===== src/rtl/inst_loader.sv =====
// Byte-stream instruction loader: assembles UART bytes little-endian into words and
// writes them to instruction memory. Optional checksum stage: INST_LOADER_CHECKSUM_EN.
module inst_loader #(
  parameter int                  NB_DATA    = 32,
  parameter int                  NBYTE      = 8,
  parameter int                  N_ELEMENTS = 128,
  parameter int                  NB_ADDR    = 7,
  parameter logic [NB_DATA-1:0]  HALT_WORD  = 32'hFFFFFFFF
) (
  input  logic               clock_i,
  input  logic               reset_i,
  input  logic               start_i,
  input  logic [NBYTE-1:0]   rx_data_i,
  input  logic               rx_done_i,
  output logic               en_write_o,
  output logic [NB_ADDR-1:0] addr_o,
  output logic [NB_DATA-1:0] data_o,
  output logic               busy_o,
  output logic               load_done_o,
  output logic               overflow_o
`ifdef INST_LOADER_CHECKSUM_EN
  ,
  output logic               checksum_err_o
`endif
);

  localparam int BYTES  = NB_DATA / NBYTE;
  localparam int NB_CNT = (BYTES > 1) ? $clog2(BYTES) : 1;
  localparam logic [NB_CNT-1:0]  LAST_BYTE = NB_CNT'(BYTES - 1);
  localparam logic [NB_ADDR-1:0] LAST_ADDR = NB_ADDR'(N_ELEMENTS - 1);

  typedef enum logic [2:0] {
    IDLE,
    RECV,
    WRITE,
    DONE
`ifdef INST_LOADER_CHECKSUM_EN
    ,
    CHECK
`endif
  } state_t;

  state_t              state, state_next;
  logic [NB_ADDR-1:0]  word_addr, word_addr_next;
  logic [NB_CNT-1:0]   byte_cnt, byte_cnt_next;
  logic [NB_DATA-1:0]  assembly, assembly_next;
  logic [NB_ADDR-1:0]  addr_next;
  logic [NB_DATA-1:0]  data_next;
  logic                en_write_next;
  logic                busy_next;
  logic                load_done_next;
  logic                overflow_next;
  logic                accept;
`ifdef INST_LOADER_CHECKSUM_EN
  logic [NBYTE-1:0]    xor_acc, xor_acc_next;
  logic                checksum_err_next;
`endif

  // NOTE: every variable gets a default at the top of the block so no path can
  // leave it unassigned, which would otherwise infer a latch.
  always_comb begin
    state_next     = state;
    word_addr_next = word_addr;
    byte_cnt_next  = byte_cnt;
    assembly_next  = assembly;
    addr_next      = addr_o;
    data_next      = data_o;
    en_write_next  = 1'b0;
    load_done_next = load_done_o;
    overflow_next  = overflow_o;
    accept         = 1'b0;
`ifdef INST_LOADER_CHECKSUM_EN
    xor_acc_next      = xor_acc;
    checksum_err_next = checksum_err_o;
`endif

    case (state)
      IDLE, DONE: begin
        if (start_i) begin
          state_next     = RECV;
          word_addr_next = '0;
          byte_cnt_next  = '0;
          assembly_next  = '0;
          load_done_next = 1'b0;
          overflow_next  = 1'b0;
`ifdef INST_LOADER_CHECKSUM_EN
          xor_acc_next      = '0;
          checksum_err_next = 1'b0;
`endif
        end
      end
      RECV: accept = rx_done_i;
      WRITE: begin
        if (data_o == HALT_WORD) begin
`ifdef INST_LOADER_CHECKSUM_EN
          // A byte arriving in the HALT write cycle is already the checksum byte.
          if (rx_done_i) begin
            checksum_err_next = (rx_data_i != xor_acc);
            load_done_next    = 1'b1;
            state_next        = DONE;
          end else begin
            state_next = CHECK;
          end
`else
          load_done_next = 1'b1;
          state_next     = DONE;
`endif
        end else if (word_addr == LAST_ADDR) begin
          overflow_next  = 1'b1;
          load_done_next = 1'b1;
          state_next     = DONE;
        end else begin
          word_addr_next = word_addr + 1'b1;
          state_next     = RECV;
          accept         = rx_done_i;
        end
      end
`ifdef INST_LOADER_CHECKSUM_EN
      CHECK: begin
        if (rx_done_i) begin
          checksum_err_next = (rx_data_i != xor_acc);
          load_done_next    = 1'b1;
          state_next        = DONE;
        end
      end
`endif
      default: state_next = IDLE;
    endcase

    if (accept) begin
      assembly_next[byte_cnt*NBYTE +: NBYTE] = rx_data_i;
      byte_cnt_next = byte_cnt + 1'b1;
`ifdef INST_LOADER_CHECKSUM_EN
      xor_acc_next = xor_acc ^ rx_data_i;
`endif
      if (byte_cnt == LAST_BYTE) begin
        data_next     = assembly_next;
        addr_next     = word_addr_next;
        en_write_next = 1'b1;
        state_next    = WRITE;
      end
    end

    busy_next = (state_next == RECV) || (state_next == WRITE);
`ifdef INST_LOADER_CHECKSUM_EN
    busy_next = busy_next || (state_next == CHECK);
`endif
  end

  // NOTE: state registers use non-blocking assignments so every flop samples the
  // pre-edge values, independent of statement order.
  always_ff @(posedge clock_i or posedge reset_i) begin
    if (reset_i) begin
      state       <= IDLE;
      word_addr   <= '0;
      byte_cnt    <= '0;
      assembly    <= '0;
      en_write_o  <= 1'b0;
      addr_o      <= '0;
      data_o      <= '0;
      busy_o      <= 1'b0;
      load_done_o <= 1'b0;
      overflow_o  <= 1'b0;
    end else begin
      state       <= state_next;
      word_addr   <= word_addr_next;
      byte_cnt    <= byte_cnt_next;
      assembly    <= assembly_next;
      en_write_o  <= en_write_next;
      addr_o      <= addr_next;
      data_o      <= data_next;
      busy_o      <= busy_next;
      load_done_o <= load_done_next;
      overflow_o  <= overflow_next;
    end
  end

`ifdef INST_LOADER_CHECKSUM_EN
  always_ff @(posedge clock_i or posedge reset_i) begin
    if (reset_i) begin
      xor_acc        <= '0;
      checksum_err_o <= 1'b0;
    end else begin
      xor_acc        <= xor_acc_next;
      checksum_err_o <= checksum_err_next;
    end
  end
`endif

endmodule


===== config.mk =====
export PLATFORM = ihp-sg13g2
export DESIGN_NAME = inst_loader
export DESIGN_NICKNAME = d
export VERILOG_FILES = /design/src/rtl/inst_loader.sv
export SDC_FILE = /design/constraint.sdc
export NUM_CORES = 1
export LEC_CHECK = 0
export ABC_AREA = 0
export BUFFER_PORTS_ARGS = -buffer_cell sg13g2_buf_2
export CORE_ASPECT_RATIO = 1.75
export CORE_UTILIZATION = 50
export DETAILED_ROUTE_END_ITERATION = 8
export GPL_TIMING_DRIVEN = 0
export PLACE_DENSITY_LB_ADDON = 0.25
export SYNTH_ARGS = -nofsm -noshare
export SYNTH_HDL_FRONTEND = slang
export SYNTH_SLANG_ARGS = --single-unit

===== constraint.sdc =====
create_clock -name clock_i -period 1.6 [get_ports clock_i]
set_input_delay 0.16 -clock clock_i [delete_from_list [all_inputs] [get_ports clock_i]]
set_output_delay 0.16 -clock clock_i [all_outputs]
set_load 0.02 [all_outputs]

## Word level (Yosys, flattened, before mapping)

Index checks and enable logic that the tools add are counted.

| storage, ports and cells | value |
|---|---|
| register bits after elaboration | 87 |
| latch bits | 0 |
| bits in writable memories | 0 |
| memory bits (read-only) | 0 |
| bits of input ports | 12 |
| output and inout port bits | 43 |
| logic and storage cells | 65 |
| memories kept | 0 |

| operators by class | value |
|---|---|
| add/sub/neg operators | 3 |
| $mul | 0 |
| divide/modulo/power cells | 0 |
| order comparisons | 0 |
| equality and inequality tests | 12 |
| shift operators | 2 |
| mux-type cells | 28 |
| bitwise operators | 0 |
| reductions and logical operators | 10 |

Operator list:

| operator | number |
|---|---|
| $mux 32 | 3 |
| $neg 5->34 | 1 |
| $shift 8x34->32 const A | 1 |
| $shiftx 8x34->32 | 1 |
| $bwmux 32 | 1 |
| $eq 32x32->1 const B | 1 |
| $mux 7 | 3 |
| $pmux 7 s2 | 1 |
| $mux 2 | 5 |
| $eq 3x2->1 const B | 3 |
| $mux 3 | 3 |
| $pmux 3 s3 | 1 |
| $mux 1 | 8 |
| $add 7x1->7 const B | 1 |
| $eq 7x7->1 const B | 1 |
| $eq 3x1->1 const B | 2 |
| $ne 2x2->1 const B | 3 |
| $pmux 1 s2 | 3 |
| $reduce_bool 2->1 | 3 |
| $reduce_and 2->1 | 2 |
| $reduce_and 4->1 | 1 |
| $logic_not 3->1 | 1 |
| $ne 3x3->1 const B | 1 |
| $reduce_and 3->1 | 1 |
| other kinds (4) | 4 |

## Depth between registers and ports, before layout

| logic depth | value |
|---|---|
| word-level depth | 8 |
| mapped depth | 9 |
| gate-level depth less buffers | 6 |

## Worst setup path after synthesis

OpenSTA, ideal clock, no wires.

| timing | value |
|---|---|
| path type | register to register |
| from | register data_o[18] |
| to | register data_o[16] |
| setup time | 0.122 ns |
| arrival time | 1.184 ns |
| required time | 1.478 ns |
| slack | 0.294 ns |
| stages on the path, launching flop included | 8 |
| path buffers | 2 |
| clock period less this slack | 1.306 ns |
| cells stage by stage | dfrbpq_1 nand4_1 nor4_2 nand2_2 a22oi_1 buf_8 buf_16 mux2_1 |

| between the ends | value |
|---|---|
| word-level cells in the longest chain between the ends | 4 |

RTL lines:

| element | line | text |
|---|---|---|
| start, declared | 17 | `output logic [NB_DATA-1:0] data_o,` |
| start signal, assigned | 171 | `data_o <= data_next;` |
| $eq 32x32->1 | 94 | `if (data_o == HALT_WORD) begin` |
| $mux 1 | 94 |  |
| $pmux 1 s2 | 77 | `case (state)` |
| $reduce_and 2->1 (no source line) | n/a |  |

No other way between the ends.
A chain may end at the register's enable or synchronous reset.

## Worst setup path after layout

| timing | value |
|---|---|
| from | register data_o[26] |
| to | register addr_o[0] |

| between the ends | value |
|---|---|
| elaborated cells on any way between the ends | 6 |
| classes of those cells | 1 x eq/ne; 4 x mux; 1 x reduce/logical |

RTL lines:

| element | line | text |
|---|---|---|
| $eq 32x32->1 | 94 |  |
| $mux 7 | 94 |  |
| $pmux 7 s2 | 77 |  |
| net word_addr_next[0] | 44 | `logic [NB_ADDR-1:0] word_addr, word_addr_next;` |
| end signal, assigned | 170 | `addr_o <= addr_next;` |
| end, declared | 16 | `output logic [NB_ADDR-1:0] addr_o,` |

The timed path passes the listed nets, and every way through them passes these cells.

==> flow_metrics.py <==
metrics = {
    "place": {
        "dpl-instance-area_um2": 7025,
        "dp_hpwl_mm": 9.428,
        "dpl.cell_count": 363,
        "place.gp.congestion": 0.4804,
        "place_ws_ps": -259.2,
        "portBuffers": 54,
    },
    "layout": {
        "instances_no_fill": 397,
        "drive_above_1_share_pct": 27.46,
        "antenna_cells": 0,
        "nNetsFinal": 409,
        "mostFrequentLayoutCell": "dfrbpq_1",
        "syn2layout_area_growth_pct": 25.85,
        "design_area_um2": 8031,
        "layout_common_cells": "dfrbpq_1, buf_2, mux2_1",
    },
    "routing": {
        "remaining_drc_errors": 0,
        "vias_per_cell": 6.363,
        "wl_per_cell_um": 31.82,
        "num_vias": 2526,
        "ant_nets": 0,
        "first_iter_violations": 164,
        "wl_metal2_mm": 7.503,
        "drt_wl_total_mm": 12.63,
        "dr_wl_metal4_um": 435,
        "dr.pass1.iters": 4,
        "wl_metal3_mm": 4.692,
    },
    "timing": {
        "final.setup.tns_ps": 0,
        "timing.final.ws_setup_ps": 15.81,
        "fin_crit_sh_pct": 99.01,
        "setup_viol": 0,
        "hold_viol": 0,
        "drv_slew": 0,
        "finClkSkew_ps": 6.699,
        "hold_ws_ps": 83.30,
        "clock.fmax_ghz": 0.6312,
        "tightest_slew_ps": 340.6,
        "max-slew-margin-rel_pct": 86.42,
        "drv_fanout": 1,
        "post-route-min-period_ps": 1584,
        "grt_setup_unrepaired": "true",
    },
    "hold_path": {
        "whs_path_depth": 3,
        "min_from": "rx_data_i[1]",
        "worstHoldEndpoint": "data_o[25]$_DFFE_PP0P_",
        "hold_path.class": "in2reg",
    },
    "clock_network": {
        "hold_buffers": 0,
        "cts_root_buffer": "buf_8",
        "cts_tree": "done",
        "clock_sinks": 78,
        "cts_buffers": 17,
        "ctsLongestPathBuffers": 2,
        "h-tree-depth": 4,
        "clk_latency_ps": 300,
        "clkTransAtPathRegs_ps": 30,
    },
    "synth": {
        "syn_nets": 300,
        "synth_cell_type_count": 29,
        "synthesis.area_um2": 6381,
        "ys_seq_area_share_pct": 59.88,
        "yosys_warnings": 1,
        "synth-main-ff-cell": "dfrbpq_1",
        "ys_ff_latch": 78,
        "syn_inst": 288,
        "syn_area_per_cell_um2": 22.16,
    },
    "status": {
        "violations": "fanout limit",
        "status": "finished with violations",
    },
    "floorplanning": {
        "taps": 0,
        "coreArea_um2": 12520,
        "dieWidth_um": 120.4,
        "initial_utilization_pct": 50.95,
        "io_pins": 55,
        "floorplan.rows": 39,
        "die_y_um": 184.4,
        "dieArea_um2": 22210,
    },
    "job": {
        "maxCapViolations": 0,
    },
    "setup_path": {
        "crit_arrival_ps": 1760,
        "r2r_end": "addr_o[0]$_DFFE_PP0P_",
        "cp_slowest_cell": "nand4_1",
        "path_cells": "nand4_1, nor4_2, nand2_2, buf_1, buf_1, buf_1, buf_1, buf_1, buf_1, a22oi_1, o21ai_1, mux2_1",
        "cp_common_cell": "buf_1",
        "start_kind": "flop",
        "slowest_delay_ps": 240,
        "cp-end-kind": "flop",
        "critical_path_required_ps": 1780,
        "worst-path-max-fanout": 3,
        "r2r_slack_ps": 20,
        "path_class": "reg2reg",
        "rr_worst_depth": 12,
        "r2r_start": "data_o[26]$_DFFE_PP0P_",
    },
    "power": {
        "powerDensity_nw_per_um2": 1006,
        "power.leakage_nw": 349.8,
        "peakVddDrop_mv": 6.967,
    },
    "global_route": {
        "grt_max_degree": 17,
        "grt_pass1_vias": 2559,
        "track_usage_pct": 8.069,
        "grt_pass1_wl_mm": 18.80,
        "antenna_found_initial": 0,
        "overflow": 0,
    },
}
where the power goes:
group / switching [mW] / total (mW) / internal, mW
registers: 0.286 / 4.00 / 3.71
logic: 0.926 / 1.96 / 1.03
clock network: 0.620 / 2.12 / 1.50
total: 1.83 / 8.08 / 6.24
routing by layer:
metal | part of all wire [%] | track usage (%) | vias up
Metal5 | 0 | 0 | -
Metal4 | 3.4 | 0.02087 | 0
Metal3 | 37 | 10.40 | 57
Metal2 | 59 | 23.23 | 1186
Metal1 | - | - | 1283
cell usage after synthesis, types with 2 or more instances:
master / n / share of area [%]
inv_1: 14 / 1.2
nand4_1: 10 / 1.7
and2_1: 26 / 3.7
nand2_2: 2 / 0.34
nand2_1: 18 / 2.0
a22oi_1: 6 / 1.0
buf_16: 2 / 1.4
mux2_1: 54 / 15
a21oi_1: 7 / 1.0
buf_8: 8 / 3.0
nor3_1: 3 / 0.43
nor2b_1: 2 / 0.28
nand3_1: 10 / 1.4
nor4_2: 2 / 0.68
o21ai_1: 16 / 2.3
nand2b_1: 3 / 0.43
buf_1: 4 / 0.45
dfrbpq_1: 78 / 60
nor2_1: 13 / 1.5
kinds of logic (layout without fill, tap and decap cells):
group | count (synthesis) | after routing | synth area share [%]
flops | 78 | 78 | 59.88
mux | 54 | 54 | 15.35
buf+inv | 30 | 139 | 6.341
compound gates | 32 | 32 | 4.944
simple gates | 94 | 94 | 13.48
layout make-up:
class | instances | area, um2
clock inverter | 2 | 10.89
sequential | 78 | 3834
multi-input combinational | 180 | 2161
inverter | 15 | 88.91
timing repair buffer | 90 | 869.1
buffer | 15 | 317.5
clock buffer | 17 | 749.3
fill | 586 | 4494
per-stage QoR:
stage / util, % / power, mW
6_report: 64.12 / 8.075
5_1_grt: 64.12 / 8.390
4_1_cts: 62.84 / 8.072
3_5_place_dp: 56.09 / 5.893
3_3_place_gp: 54.87 / 5.814
2_1_floorplan: - / 5.229
critical path, delay by kind of cell (launching register included):
kind	cells	cell delay [ps]
and+or+nand+nor	3	560
buffers and inverters	6	450
DFF	1	200
AOI/OAI and AO/OA	2	150
muxes	1	120
timing repair:
item                       in CTS  in global routing
resized for setup              15                 17
setup buffers                   4                 11
pin swaps                       3                  5
setup endpoints to repair      40                 52
hold endpoints to repair        0                  0
state kept, by name (all words and copies together), names as in the netlist:
register / count
load_done_o: 1
byte_cnt: 2
assembly: 24
addr_o: 7
data_o: 32
word_addr: 7
en_write_o: 1
overflow_o: 1
busy_o: 1
state: 2
worst max-delay path by stage:
| stage | slack, ps | endpoint | start | cells after the start |
|---|---|---|---|---|
| after floorplan | 290 | data_o[16]$_DFFE_PP0P_ | data_o[18]$_DFFE_PP0P_ | 7 |
| after global placement | 90 | data_o[4]$_DFFE_PP0P_ | data_o[16]$_DFFE_PP0P_ | 7 |
| after detailed placement | -260 | data_o[23]$_DFFE_PP0P_ | data_o[26]$_DFFE_PP0P_ | 9 |
| after CTS | 0.7 | assembly[11]$_DFF_PP0_ | data_o[16]$_DFFE_PP0P_ | 9 |
| after global routing | -100 | addr_o[0]$_DFFE_PP0P_ | data_o[26]$_DFFE_PP0P_ | 12 |
| final | 20 | addr_o[0]$_DFFE_PP0P_ | data_o[26]$_DFFE_PP0P_ | 12 |
Note: power is estimated with default switching activity, not from simulation.
